### config.mk
export PLATFORM = asap7
export DESIGN_NAME = costas_mix_int_dump
export DESIGN_NICKNAME = d
export VERILOG_FILES = /design/src/rtl/costas_mix_int_dump.sv
export SDC_FILE = /design/constraint.sdc
export NUM_CORES = 1
export LEC_CHECK = 0
export ABC_AREA = 0
export BUFFER_PORTS_ARGS = -buffer_cell BUFx4_ASAP7_75t_R
export CORE_ASPECT_RATIO = 0.5
export CORE_UTILIZATION = 34
export CORNER = TC
export CTS_CLUSTER_DIAMETER = 15
export CTS_CLUSTER_SIZE = 20
export DETAILED_ROUTE_END_ITERATION = 10
export PLACE_DENSITY = 0.62
export SYNTH_ARGS = -nofsm -noshare
export SYNTH_HDL_FRONTEND = slang
export SYNTH_SLANG_ARGS = --single-unit
### constraint.sdc
# times in ps, capacitances in fF
create_clock -name clock -period 1185 [get_ports clock]
set_input_delay 237 -clock clock [delete_from_list [all_inputs] [get_ports clock]]
set_output_delay 237 -clock clock [all_outputs]
set_load 5 [all_outputs]
### src/rtl/costas_mix_int_dump.sv
// Costas arm mixer with integrate-and-dump: ADC x NCO product, summed over DUMP_LEN valid
// samples, then shifted, saturated and strobed out. Optional rounding: COSTAS_DUMP_ROUND_EN.
module costas_mix_int_dump #(
    parameter int unsigned DATA_W   = 14,
    parameter int unsigned LO_W     = 14,
    parameter int unsigned DUMP_LEN = 1000,
    parameter int unsigned ACC_W    = 38,
    parameter int unsigned SHIFT    = 20,
    parameter int unsigned OUT_W    = 18
) (
    input  logic                            clock,
    input  logic                            resest,
    input  logic signed [DATA_W-1:0]        adc_data,
    input  logic                            adc_valid,
    input  logic signed [LO_W-1:0]          lo_sin,
    input  logic                            clear,
    output logic signed [DATA_W+LO_W-1:0]   mix_o,
    output logic                            mix_valid,
    output logic signed [OUT_W-1:0]         acc_o,
    output logic                            acc_valid,
    output logic                            sat_flag
);

    localparam int unsigned PROD_W = DATA_W + LO_W;
    localparam int unsigned CNT_W  = (DUMP_LEN > 1) ? $clog2(DUMP_LEN) : 1;
    localparam logic [CNT_W-1:0] CNT_LAST = CNT_W'(DUMP_LEN - 1);

    // Clamp limits expressed at the widened (ACC_W+1) sum width.
    localparam logic signed [ACC_W:0] SAT_MAX =
        {{(ACC_W + 2 - OUT_W){1'b0}}, {(OUT_W - 1){1'b1}}};
    localparam logic signed [ACC_W:0] SAT_MIN =
        {{(ACC_W + 2 - OUT_W){1'b1}}, {(OUT_W - 1){1'b0}}};
    localparam logic signed [OUT_W-1:0] OUT_MAX = {1'b0, {(OUT_W - 1){1'b1}}};
    localparam logic signed [OUT_W-1:0] OUT_MIN = {1'b1, {(OUT_W - 1){1'b0}}};

`ifdef COSTAS_DUMP_ROUND_EN
    localparam int unsigned RND_POS = (SHIFT > 0) ? SHIFT - 1 : 0;
    localparam logic [ACC_W:0] RND_ONE = {{ACC_W{1'b0}}, 1'b1};
    localparam logic [ACC_W:0] RND = (SHIFT > 0) ? (RND_ONE << RND_POS) : '0;
`else
    localparam logic [ACC_W:0] RND = '0;
`endif

    logic signed [DATA_W-1:0] adc_q;
    logic signed [LO_W-1:0]   lo_q;
    logic                     v1_q;

    logic signed [PROD_W-1:0] adc_ext;
    logic signed [PROD_W-1:0] lo_ext;
    logic signed [PROD_W-1:0] prod;

    logic signed [ACC_W-1:0]  acc_q;
    logic [CNT_W-1:0]         cnt_q;

    logic signed [ACC_W-1:0]  mix_ext;
    logic signed [ACC_W-1:0]  frame_sum;
    logic signed [ACC_W:0]    sum_ext;
    logic signed [ACC_W:0]    shifted;
    logic                     sat_hi;
    logic                     sat_lo;
    logic signed [OUT_W-1:0]  dump_val;

    // Stage 1: capture the aligned sample pair.
    always_ff @(posedge clock) begin
        if (resest) begin
            adc_q <= '0;
            lo_q  <= '0;
            v1_q  <= 1'b0;
        end else begin
            v1_q <= adc_valid & ~clear;
            if (adc_valid && !clear) begin
                adc_q <= adc_data;
                lo_q  <= lo_sin;
            end
        end
    end

    // The product of two sign-extended operands truncated to PROD_W bits is exact.
    always_comb begin
        adc_ext = {{LO_W{adc_q[DATA_W-1]}}, adc_q};
        lo_ext  = {{DATA_W{lo_q[LO_W-1]}}, lo_q};
        prod    = adc_ext * lo_ext;
    end

    // Stage 2: registered mixer output.
    always_ff @(posedge clock) begin
        if (resest) begin
            mix_o     <= '0;
            mix_valid <= 1'b0;
        end else if (clear) begin
            mix_valid <= 1'b0;
        end else begin
            mix_valid <= v1_q;
            if (v1_q) begin
                mix_o <= prod;
            end
        end
    end

    // Frame sum includes the current product; widened by one bit so the round offset cannot wrap.
    always_comb begin
        mix_ext   = {{(ACC_W - PROD_W){mix_o[PROD_W-1]}}, mix_o};
        frame_sum = acc_q + mix_ext;
        sum_ext   = {frame_sum[ACC_W-1], frame_sum} + RND;
        shifted   = sum_ext >>> SHIFT;
        sat_hi    = shifted > SAT_MAX;
        sat_lo    = shifted < SAT_MIN;
        if (sat_hi) begin
            dump_val = OUT_MAX;
        end else if (sat_lo) begin
            dump_val = OUT_MIN;
        end else begin
            dump_val = shifted[OUT_W-1:0];
        end
    end

    // Stage 3: integrate valid products and dump every DUMP_LEN of them.
    always_ff @(posedge clock) begin
        if (resest) begin
            acc_q     <= '0;
            cnt_q     <= '0;
            acc_o     <= '0;
            acc_valid <= 1'b0;
            sat_flag  <= 1'b0;
        end else if (clear) begin
            acc_q     <= '0;
            cnt_q     <= '0;
            acc_valid <= 1'b0;
            sat_flag  <= 1'b0;
        end else begin
            acc_valid <= 1'b0;
            if (mix_valid) begin
                if (cnt_q == CNT_LAST) begin
                    acc_q     <= '0;
                    cnt_q     <= '0;
                    acc_o     <= dump_val;
                    acc_valid <= 1'b1;
                    if (sat_hi || sat_lo) begin
                        sat_flag <= 1'b1;
                    end
                end else begin
                    acc_q <= frame_sum;
                    cnt_q <= cnt_q + CNT_W'(1);
                end
            end
        end
    end

endmodule

* Word-level counts from Yosys, hierarchy flattened
Cells that the tools add are included.
** Word-level totals
- Logic and storage cells :: 32
- Output and inout bits :: 49
- Bits of input ports :: 32
- Register bits :: 126
** Cells by class
- Bitwise logic cells :: 3
- Order comparisons :: 2
- $mul :: 1
- Add/sub/neg operators :: 2
- Mux-type cells :: 5
- Reductions and logical operators :: 8
- Equality and inequality tests :: 1
** Operator list (number)
- 38-bit by 28-bit adder with 38-bit output :: 1
- 38-bit two-way mux :: 1
- 18-bit two-way mux :: 2
- 14-bit by 14-bit multiplier with 28-bit output :: 1
- 18-bit greater-than comparator (second input constant) :: 1
- 18-bit < comparator (second input constant) :: 1
- 10-bit by 1-bit adder with 10-bit output (second input constant) :: 1
- 10-bit equality test (second input constant) :: 1
- 10-bit two-way mux :: 1
- 3-bit AND reduction :: 2
- 3-bit OR reduction :: 1
- 1-bit inverter :: 2
- 2-bit AND reduction :: 1
- 2-bit OR reduction :: 1
- 1-bit AND :: 1
- 1-bit logical AND :: 1
- 1-bit logical NOT :: 1
- 1-bit logical OR :: 1
- 1-bit two-way mux :: 1

* Logic depth before layout (Yosys ltp)
Gate-level depths: netlist (run 1).
- Depth in word-level cells :: 4
- Gate-level depth with buffers :: 26

* Worst setup path after synthesis (run 1)
No wires, ideal clock.
- Kind :: flip-flop to flip-flop
- Start point :: register lo_q[2]
- End point :: register mix_o[26]
- Path buffers :: 2
- Period minus slack after synthesis :: 892.4 ps
- Slack :: 292.6 ps
- Cell stages (with the launch flop) :: 27
- Required time :: 1164.2 ps
- Arrival :: 871.7 ps
- Path through :: DFFHQNx1 BUFx2 BUFx2 NOR2x1 FAx1 INVx1 FAx1 INVx1 FAx1 INVx1 FAx1 INVx1 FAx1 INVx1 FAx1 XOR2x2 AO21x1 OA211x2 AOI22x1 OA21x2 AOI21x1 AO211x2 AO221x1 AO221x1 OA211x2 XNOR2x2 AOI21x1
** Between the ends
- Word-level cells in the longest chain between the ends :: 1
** Ends and longest elaborated chain
- from (decl) :: line 45 : logic signed [LO_W-1:0] lo_q;
- from (signal assigned) :: line 73 : lo_q <= lo_sin;
- 14-bit by 14-bit multiplier with 28-bit output :: line 82 : prod = adc_ext * lo_ext;
- to (signal assigned) :: line 95 : mix_o <= prod;
- to (decl) :: line 17 : output logic signed [DATA_W+LO_W-1:0] mix_o,
Every way passes these cells.
A chain may end at the register's enable or synchronous reset.

* Worst setup path after layout (run 1)
Ends and elaborated chain as after synthesis.

==> qor.log, run 1 <==
[outcome] status completed
[timing] max_slew headroom 0.2275
[synthesis] per-instance average area after synthesis 0.1152 µm²
[timing] transition time at the pin with the least slew margin 247.2 ps
[setup_path] worst setup path category flop to flop
[floorplan] Core Rows 65
[setup_path] cell family contributing the most delay on the critical path adder cells
[clock_tree] number of buffers added by the clock tree synthesis step 17
[global_routing] via count of the first global-routing pass 13170
[drt] drt first pass iters 4
[final_layout] Antenna Cells 0
[power_and_ir_drop] Leakage 0.2214 µW
[timing] time the final worst path needs with I/O delays and setup 976.0 ps
[drt] average wire per cell in the routed design 1.962 µm
[drt] DRT Wirelength 3.999 mm
[global_routing] total overflow reported by the global router 0
[drt] ratio of routed vias to standard cells 6.869
[synthesis] synthesized net count 2064
[clock_tree] Hold-fix buffers, CTS 0
[floorplan] count of pins on the block boundary 81
[synthesis] top area cells in the synthesized netlist FAx1_ASAP7_75t_R, DFFHQNx1_ASAP7_75t_R, INVx1_ASAP7_75t_R
[synthesis] proportion of netlist area held by the largest area contributor 0.1722
[synthesis] part of the Yosys area used for sequential elements 0.1709
[timing] number of endpoints failing setup at the final stage 0
[power_and_ir_drop] worst vdd ir 0.001261 V
[placed_design] final estimated routing congestion in global placement 0.5665
[synthesis] Synth cell types 39
[synthesis] synthesis-stage register bit count 125
[timing] Final period util 0.8236
[floorplan] core area 620.7 µm²
[timing] setup tns final 0 ps
[power_and_ir_drop] Seq pwr share 0.285
[synthesis] largest area contributor in the netlist FAx1_ASAP7_75t_R
[flow_run] number of violations of the max-capacitance limit 0
[global_routing] GRT Overall Usage 0.06756
[drt] detailed-routing wirelength on M2 1.691 mm
[power_and_ir_drop] fraction of power spent switching nets 0.3408
[drt] amount of wire on M3 after detailed routing 1.960 mm
[global_routing] maximum number of pins on one net before global-route repair 71
[setup_path] R2R depth 22
[timing] Max Fclk 1025 MHz
[timing] Fin. Hold Viols 0
[timing] unrepaired setup endpoints after global routing no
[drt] Residual DRC 0
[clock_tree] later-pin clock latency in the skew report 83 ps
[setup_path] critical register-to-register path endpoint mix_o[26]
[clock_tree] Sink Count 125
[placed_design] DPL Wire Length 3.197 mm
[setup_path] Most common cell on crit path FAx1_ASAP7_75t_R
[power_and_ir_drop] net switching power 172.3 µW
[setup_path] data arrival time of the worst path 1039 ps
[power_and_ir_drop] internal cell power 332.9 µW
[clock_tree] maximum root-to-sink buffer count 2
[drt] detailed-routed wire length on M4 258 µm
[power_and_ir_drop] Clock Power Share 0.378
[setup_path] critical-path cell with the highest stage delay DFFHQNx1_ASAP7_75t_R
[hold_path] cell depth of the worst hold path 2
[setup_path] worst-path fanout max 22
[floorplan] horizontal die dimension 37.42 µm
[placed_design] IO buf count 79
[clock_tree] TritonCTS clock tree done
[synthesis] cell area after synthesis 213.3 µm²
[timing] Max Slew Vio Count 0
[setup_path] kind of start point of the critical path flop
[global_routing] wire length of the first global-routing pass 6.557 mm
[timing] worst setup skew after layout 9.969 ps
[synthesis] number of warnings printed during yosys synthesis 1
[clock_tree] clock transition time at the flip-flop clock pins of the worst setup and hold paths 13 ps
[power_and_ir_drop] Cell Pwr Density 2221 nW/µm²
[drt] vias after detailed routing 14000
[final_layout] fraction of layout cells with a size suffix above 1 0.3429
[synthesis] Post-Syn Instances 1852
[final_layout] number of nets in the final layout 2074
[floorplan] area of the die 737.7 µm²
[setup_path] element type at the critical path end flop
[drt] number of DRC violations after detailed-routing iteration 0 340
[hold_path] Min-Delay Path Class flop to flop
[power_and_ir_drop] logic gate share of total power 0.337
[final_layout] area growth from synthesis to layout 6.691%
[clock_tree] cts repair resizes 0
[hold_path] hold endpoint acc_o[9]
[setup_path] cells along the critical path NOR2x1 -> INVx1 -> FAx1 -> FAx1 -> INVx1 -> FAx1 -> INVx1 -> FAx1 -> INVx1 -> FAx1 -> INVx1 -> FAx1 -> XOR2x2 -> NAND2x1 -> OA21x2 -> AOI21x1 -> AO211x2 -> AO221x1 -> AO221x1 -> OA211x2 -> XNOR2x2 -> AOI21x1
[floorplan] die height 19.71 µm
[timing] Worst Hold Slack 68.03 ps
[clock_tree] setup fix buffers added after clock tree synthesis 0
[floorplan] starting density of the core 0.3437
[hold_path] Worst Min Path Start acc_o[9]
[setup_path] critical path's largest stage delay 142 ps
[setup_path] required time reported for the critical path endpoint 1248 ps
[setup_path] Critical R2R Launch lo_q[2]
[clock_tree] H-tree levels 4
[setup_path] r2r setup slk 209 ps
[setup_path] number of buffer and inverter instances along the worst setup path 5
[clock_tree] Root Buffer Master BUFx8_ASAP7_75t_R
[drt] number of nets still failing antenna checks after routing 0
## final cells by class
type	count	area [µm²]
Tie cell	1	0.04374
Inverter	392	17.16
Fill cell	2901	393.2
Clock inverter	8	1.196
Multi-Input combinational cell	1235	152.2
Tap cell	163	4.753
Sequential cell	125	36.45
Clock buffer	24	6.765
Timing Repair Buffer	90	9.025
## kinds of logic after synthesis
logic type	Yosys count	synth area share
and+or+nand+nor	566	0.2357
buffers and inverters	491	0.1154
AOI/OAI and AO/OA	261	0.1409
adders and majority gates	232	0.2042
xor gates and xnor gates	176	0.1326
DFF	125	0.1709
other	1	0.0002050
## state kept, by name, summed over array words and instances (netlist names)
signal and cells:
adc_q 14, mix_o 28, acc_valid 1, acc_o 18, lo_q 14, acc_q 38, mix_valid 1, cnt_q 10
v1_q 1
## metal layers
| metal | GRT usage | part of all wire |
|---|---|---|
| M3 | 0.1346 | 0.49 |
| M7 | 0 | 0 |
| M5 | 0.01193 | 0.022 |
| M6 | 0 | 0 |
| M2 | 0.1689 | 0.42 |
| M4 | 0.01185 | 0.065 |
## cells in the final DEF, fill, tap and decap left out, drive strengths merged, types with 2 or more instances in the layout
master and instances:
OR3 48, XOR2 69, AND4 5, OA21 48, CKINVDC 2, OAI22 13, FA 180, BUF 114
AO22 12, MAJ 52, NAND3 2, NOR3 3, AOI211 5, OR5 3, OA22 4, OA31 4
AND3 34, OR2 68, OAI21 12, INV 398, AND2 89, NAND2 110, AO221 9, DFFHQN 125
OR4 11, AO32 4, OA211 80, NOR2 192, AOI21 17, AO21 51, XNOR2 107
## metrics by stage
stage / total power (µW) / setup WS [ps] / utilization / instance area (µm²) / std cells
detailed placement: 318.8 / 202.6 / 0.3538 / 219.6 / 2006
floorplan: 302.5 / 292.6 / - / 213.3 / 1852
global route: 521.3 / 155.3 / 0.3666 / 227.6 / 2038
global placement: 317.5 / 220.9 / 0.3538 / 219.6 / 2006
finish: 505.4 / 209.0 / 0.3666 / 227.6 / 2038
CTS: 508.4 / 202.9 / 0.3666 / 227.6 / 2038
## Yosys cell counts
| cell | number |
|---|---|
| AND2x4_ASAP7_75t_R | 1 |
| BUFx2_ASAP7_75t_R | 95 |
| NOR2x1_ASAP7_75t_R | 192 |
| NAND2x1_ASAP7_75t_R | 110 |
| AOI22x1_ASAP7_75t_R | 1 |
| AO21x1_ASAP7_75t_R | 51 |
| OAI22x1_ASAP7_75t_R | 13 |
| INVx1_ASAP7_75t_R | 392 |
| BUFx4f_ASAP7_75t_R | 1 |
| MAJx2_ASAP7_75t_R | 52 |
| AND5x1_ASAP7_75t_R | 1 |
| TIELOx1_ASAP7_75t_R | 1 |
| DFFHQNx1_ASAP7_75t_R | 125 |
| AO221x1_ASAP7_75t_R | 9 |
| OA211x2_ASAP7_75t_R | 80 |
| OR2x2_ASAP7_75t_R | 68 |
| AO32x1_ASAP7_75t_R | 4 |
| AOI21x1_ASAP7_75t_R | 17 |
| OAI21x1_ASAP7_75t_R | 12 |
| AND2x2_ASAP7_75t_R | 88 |
| OA31x2_ASAP7_75t_R | 4 |
| XNOR2x2_ASAP7_75t_R | 103 |
| OA21x2_ASAP7_75t_R | 48 |
| XOR2x2_ASAP7_75t_R | 69 |
| NAND3x1_ASAP7_75t_R | 2 |
| OR3x1_ASAP7_75t_R | 48 |
| NOR3x1_ASAP7_75t_R | 3 |
| BUFx6f_ASAP7_75t_R | 3 |
| AND3x1_ASAP7_75t_R | 34 |
| AOI211x1_ASAP7_75t_R | 5 |
| AO211x2_ASAP7_75t_R | 1 |
| OA22x2_ASAP7_75t_R | 4 |
| OR5x1_ASAP7_75t_R | 3 |
| AO22x1_ASAP7_75t_R | 10 |
| AO22x2_ASAP7_75t_R | 2 |
| OR4x1_ASAP7_75t_R | 11 |
| XNOR2x1_ASAP7_75t_R | 4 |
| FAx1_ASAP7_75t_R | 180 |
| AND4x1_ASAP7_75t_R | 5 |
## worst max-delay path by stage
stage,startpoint,end,slack [ps],cells after the start
2_1_floorplan,lo_q[2],mix_o[26],293,26
3_3_place_gp,lo_q[5],mix_o[27],221,19
3_5_place_dp,lo_q[2],mix_o[26],203,21
4_1_cts,lo_q[5],mix_o[27],203,19
5_1_grt,lo_q[2],mix_o[26],155,22
6_report,lo_q[2],mix_o[26],209,22
## power by group through the flow
| stage | clock (µW) | combinational [µW] | sequential [µW] |
|---|---|---|---|
| floorplan | 0 | 167 | 136 |
| global placement | 0 | 170 | 147 |
| detailed placement | 0 | 171 | 147 |
| CTS | 193 | 172 | 144 |
| global route | 197 | 180 | 144 |
| finish | 191 | 171 | 144 |
## worst register-to-register path: cells and delay by family (launching register included)
| family | cells | stage delay [ps] |
|---|---|---|
| AOI/OAI and AO/OA | 7 | 173 |
| xor gates and xnor gates | 2 | 95 |
| adders and majority gates | 6 | 366 |
| buffers and inverters | 5 | 107 |
| DFF | 1 | 142 |
| and+or+nand+nor | 2 | 78 |
Power figures use the tool's default switching activity.
==> run 2, diff against run 1 <==
--- a/config.mk
+++ b/config.mk
@@ -5,7 +5,7 @@
 export SDC_FILE = /design/constraint.sdc
 export NUM_CORES = 1
 export LEC_CHECK = 0
-export ABC_AREA = 0
+export ABC_AREA = 1
 export BUFFER_PORTS_ARGS = -buffer_cell BUFx4_ASAP7_75t_R
 export CORE_ASPECT_RATIO = 0.5
 export CORE_UTILIZATION = 34
@@ -13,7 +13,7 @@
 export CTS_CLUSTER_DIAMETER = 15
 export CTS_CLUSTER_SIZE = 20
 export DETAILED_ROUTE_END_ITERATION = 10
-export PLACE_DENSITY = 0.62
+export PLACE_DENSITY = 0.63
 export SYNTH_ARGS = -nofsm -noshare
 export SYNTH_HDL_FRONTEND = slang
 export SYNTH_SLANG_ARGS = --single-unit
==> constraint.sdc (replaced) <==
# times in ps, capacitances in fF
create_clock -name clock -period 792 [get_ports clock]
set_input_delay 158.4 -clock clock [delete_from_list [all_inputs] [get_ports clock]]
set_output_delay 158.4 -clock clock [all_outputs]
set_load 5 [all_outputs]
==> run 2 against run 1 <==
  * Setup slack lost 190 ps
  * Die area shrank 2.0%
  * Largest cell class unchanged
  * First-iteration DRC count grew 17%
  * Highest routed layer unchanged
  * Largest power group is now combinational cells
  * Critical endpoint is now mix_o[22]
==> qor.log, run 2 <==
[power_and_ir_drop] worst vdd ir 0.002440 V [was 0.001261 V]
[drt] DRT Wirelength 4.007 mm [was 3.999 mm]
[floorplan] starting density of the core 0.3452 [was 0.3437]
[floorplan] die height 19.52 µm [was 19.71 µm]
[floorplan] Core Rows 64 [was 65]
[synthesis] Async S/R FF share, synth 0 [unchanged]
[clock_tree] H-tree levels 4 [unchanged]
[final_layout] Antenna Cells 0 [unchanged]
[placed_design] DPL Wire Length 3.304 mm [was 3.197 mm]
[global_routing] via count of the first global-routing pass 13170 [about the same]
[clock_tree] TritonCTS clock tree done [unchanged]
[drt] drt first pass iters 4 [unchanged]
[drt] number of nets still failing antenna checks after routing 0 [unchanged]
[clock_tree] maximum root-to-sink buffer count 2 [unchanged]
[timing] unrepaired setup endpoints after global routing yes [was no]
[outcome] status completed [unchanged]
[timing] Final period util 0.9812 [was 0.8236]
[power_and_ir_drop] Cell Pwr Density 3330 nW/µm² [was 2221 nW/µm²]
[timing] number of endpoints failing setup at the final stage 0 [unchanged]
[synthesis] largest family of logic cells by synthesized area simple AND/OR/NAND/NOR gates [unchanged]
[final_layout] multi-input combinational cell area 147.3 µm² [was 152.2 µm²]
[clock_tree] Sink Count 125 [unchanged]
[final_layout] fraction of the core area covered by cells at the end of the flow 0.3891 [was 0.3666]
[timing] transition time at the pin with the least slew margin 246.9 ps [was 247.2 ps]
[final_layout] most frequent standard cell in the layout excluding fill and tap cells INVx1_ASAP7_75t_R [unchanged]
[final_layout] top library cells by usage in the layout, fill and taps aside INVx1_ASAP7_75t_R, NOR2x1_ASAP7_75t_R, FAx1_ASAP7_75t_R, XOR2x2_ASAP7_75t_R, DFFHQNx1_ASAP7_75t_R [was INVx1_ASAP7_75t_R, NOR2x1_ASAP7_75t_R, FAx1_ASAP7_75t_R, DFFHQNx1_ASAP7_75t_R, NAND2x1_ASAP7_75t_R]
[final_layout] registers with the most flip-flops acc_q (38), mix_o (28), acc_o (18) [unchanged]
[setup_path] worst setup path category flop to flop [unchanged]
[placed_design] IO buf count 79 [unchanged]
[clock_tree] Root Buffer Master BUFx8_ASAP7_75t_R [unchanged]
[setup_path] kind of start point of the critical path flop [unchanged]
[synthesis] XOR/XNOR share of the synthesized area 0.1342 [was 0.1326]
[drt] Residual DRC 0 [unchanged]
[timing] time the final worst path needs with I/O delays and setup 777.1 ps [was 976.0 ps]
[global_routing] wire length of the first global-routing pass 6.516 mm [was 6.557 mm]
[global_routing] GRT Overall Usage 0.06891 [was 0.06756]
[floorplan] area of the die 723.1 µm² [was 737.7 µm²]
[synthesis] dominant cell by count in the synthesized netlist INVx1_ASAP7_75t_R [unchanged]
[timing] Fin. Hold Viols 0 [unchanged]
[hold_path] cell depth of the worst hold path 1 [was 2]
[timing] setup tns final 0 ps [unchanged]
[global_routing] maximum number of pins on one net before global-route repair 64 [was 71]
[final_layout] footprint of the flip-flops and latches 36.57 µm² [was 36.45 µm²]
[synthesis] post-synthesis compound-gate area fraction 0.1674 [was 0.1409]
[timing] worst setup skew after layout 8.094 ps [was 9.969 ps]
[synthesis] Post-Syn Instances 1853 [was 1852]
[synthesis] simple-gate portion of the synthesized area 0.2243 [was 0.2357]
[setup_path] R2R depth 27 [was 22]
[placed_design] final estimated routing congestion in global placement 0.5624 [was 0.5665]
[final_layout] fraction of layout cells with a size suffix above 1 0.3332 [was 0.3429]
[floorplan] horizontal die dimension 37.04 µm [was 37.42 µm]
[final_layout] number of nets in the final layout 2206 [was 2074]
[final_layout] max reg flops 38 [unchanged]
[drt] number of DRC violations after detailed-routing iteration 0 397 [was 340]
[synthesis] cell area after synthesis 208.7 µm² [was 213.3 µm²]
[final_layout] register with the most flip-flops acc_q [unchanged]
[floorplan] count of pins on the block boundary 81 [unchanged]
[setup_path] data arrival time of the worst path 847 ps [was 1039 ps]
[power_and_ir_drop] Leakage 0.2360 µW [was 0.2214 µW]
[clock_tree] clock transition time at the flip-flop clock pins of the worst setup and hold paths 13 ps [about the same]
[drt] ratio of routed vias to standard cells 6.406 [was 6.869]
[setup_path] element type at the critical path end flop [unchanged]
[synthesis] post-synthesis share of cell area spent on full adders, half adders and majority gates 0.1785 [was 0.2042]
[setup_path] worst-path fanout max 7 [was 22]
[setup_path] required time reported for the critical path endpoint 862 ps [was 1248 ps]
[timing] Max Slew Vio Count 0 [unchanged]
[synthesis] synthesis-stage register bit count 125 [unchanged]
[final_layout] Filler Cell Count 2972 [was 2901]
[drt] average wire per cell in the routed design 1.850 µm [was 1.962 µm]
[global_routing] total overflow reported by the global router 0 [unchanged]
[synthesis] most instantiated flip-flop cell in the synthesis netlist DFFHQNx1_ASAP7_75t_R [unchanged]
[synthesis] top area cells in the synthesized netlist FAx1_ASAP7_75t_R, DFFHQNx1_ASAP7_75t_R, NOR2x1_ASAP7_75t_R [was FAx1_ASAP7_75t_R, DFFHQNx1_ASAP7_75t_R, INVx1_ASAP7_75t_R]
[synthesis] per-instance average area after synthesis 0.1127 µm² [was 0.1152 µm²]
[placed_design] Inst Count DP 2071 [was 2006]
[synthesis] largest area contributor in the netlist FAx1_ASAP7_75t_R [unchanged]
[flow_run] number of violations of the max-capacitance limit 0 [unchanged]
[synthesis] number of warnings printed during yosys synthesis 1 [unchanged]
[timing] Max Fclk 1287 MHz [was 1025 MHz]
[final_layout] area growth from synthesis to layout 12.70% [was 6.691%]
[synthesis] part of the Yosys area used for sequential elements 0.1746 [was 0.1709]
[synthesis] ranking of synthesized cells by instance count INVx1_ASAP7_75t_R, NOR2x1_ASAP7_75t_R, FAx1_ASAP7_75t_R [unchanged]
[clock_tree] later-pin clock latency in the skew report 80 ps [was 83 ps]
[final_layout] Layout Cells excl Fill 2166 [was 2038]
[drt] vias after detailed routing 13880 [was 14000]
[synthesis] synthesized net count 2065 [was 2064]
[hold_path] Min-Delay Path Class flop to flop [unchanged]
[floorplan] core area 604.7 µm² [was 620.7 µm²]
[timing] max_slew headroom 0.2283 [was 0.2275]
[clock_tree] Hold-fix buffers, CTS 0 [unchanged]
[clock_tree] number of buffers added by the clock tree synthesis step 17 [unchanged]
[synthesis] proportion of netlist area held by the largest area contributor 0.1760 [was 0.1722]
[synthesis] Synth cell types 34 [was 39]
==> run 2: final timing paths <==
path	from	endpoint	slack, ps
worst max-delay path	lo_q[2]	mix_o[22]	15
worst min-delay path	cnt_q[4]	cnt_q[4]	57
worst max register to register	lo_q[2]	mix_o[22]	15
worst min register to register	cnt_q[4]	cnt_q[4]	57
==> run 2: routing by layer <==
metal / wire length, µm / vias to the layer above / global-route usage
M7: 0 / - / 0
M6: 0 / 0 / 0
M5: 93 / 0 / 0.01444
M4: 256 / 109 / 0.01030
M3: 2087 / 581 / 0.1462
M1: - / 5420 / -
M2: 1570 / 7766 / 0.1618
==> run 2: repair_timing <==
action,4_1_cts,5_1_grt
resized for setup,5,30
setup buffers,7,58
pin swaps,7,62
endpoints found under the setup margin,4,9
==> run 2: cell families after synthesis <==
group,count (synthesis)
and+or+nand+nor,530
buffers and inverters,511
AOI/OAI and AO/OA,328
adders and majority gates,184
xor gates and xnor gates,174
DFF,125
other,1
==> run 2: stage by stage <==
stage | hold WS [ps] | power (µW) | instance area, µm² | setup slack [ps]
3_5_place_dp | 56.48 | 488.8 | 221.1 | -17.80
3_3_place_gp | 56.32 | 486.8 | 221.1 | -8.392
4_1_cts | 56.65 | 766.2 | 229.1 | 0.4741
6_report | 56.90 | 783.3 | 235.2 | 14.86
5_1_grt | 57.98 | 808.2 | 235.2 | -12.68
2_1_floorplan | 54.62 | 454.7 | 208.9 | 2.176
==> run 2: critical path: stages, from the launching register on <==
cell and delay (ps):
DFFHQNx1_ASAP7_75t_R 67, BUFx6f_ASAP7_75t_R 26, BUFx6f_ASAP7_75t_R 20, NOR2x1_ASAP7_75t_R 18
FAx1_ASAP7_75t_R 26, INVx1_ASAP7_75t_R 19, FAx1_ASAP7_75t_R 26, INVx1_ASAP7_75t_R 19
FAx1_ASAP7_75t_R 43, INVx1_ASAP7_75t_R 20, FAx1_ASAP7_75t_R 43, INVx1_ASAP7_75t_R 19
FAx1_ASAP7_75t_R 43, INVx1_ASAP7_75t_R 19, FAx1_ASAP7_75t_R 62, XNOR2x2_ASAP7_75t_R 43
INVx2_ASAP7_75t_R 9, AO21x1_ASAP7_75t_R 21, AO21x1_ASAP7_75t_R 25, AO21x1_ASAP7_75t_R 26
AO21x1_ASAP7_75t_R 25, AO21x2_ASAP7_75t_R 29, AND3x4_ASAP7_75t_R 28, NOR2x2_ASAP7_75t_R 12
INVx2_ASAP7_75t_R 8, AOI21x1_ASAP7_75t_R 12, XNOR2x2_ASAP7_75t_R 35, OA21x2_ASAP7_75t_R 23
==> run 2: layout make-up <==
class | instances | area share
timing repair buffer | 205 | 0.08720
clock inverter | 6 | 0.002479
tie | 1 | 0.0001859
tap | 161 | 0.01996
sequential | 125 | 0.1554
inverter | 428 | 0.08007
clock buffer | 24 | 0.02839
multi-input combinational | 1216 | 0.6263
==> run 2: report_power, final <==
group | total [µW] | internal, µW | leakage [µW] | switching [µW]
Sequential | 202 | 195 | 0.0280 | 6.84
Clock | 276 | 182 | 0.0112 | 94.6
Combinational | 305 | 147 | 0.197 | 159
Total | 783 | 523 | 0.236 | 260
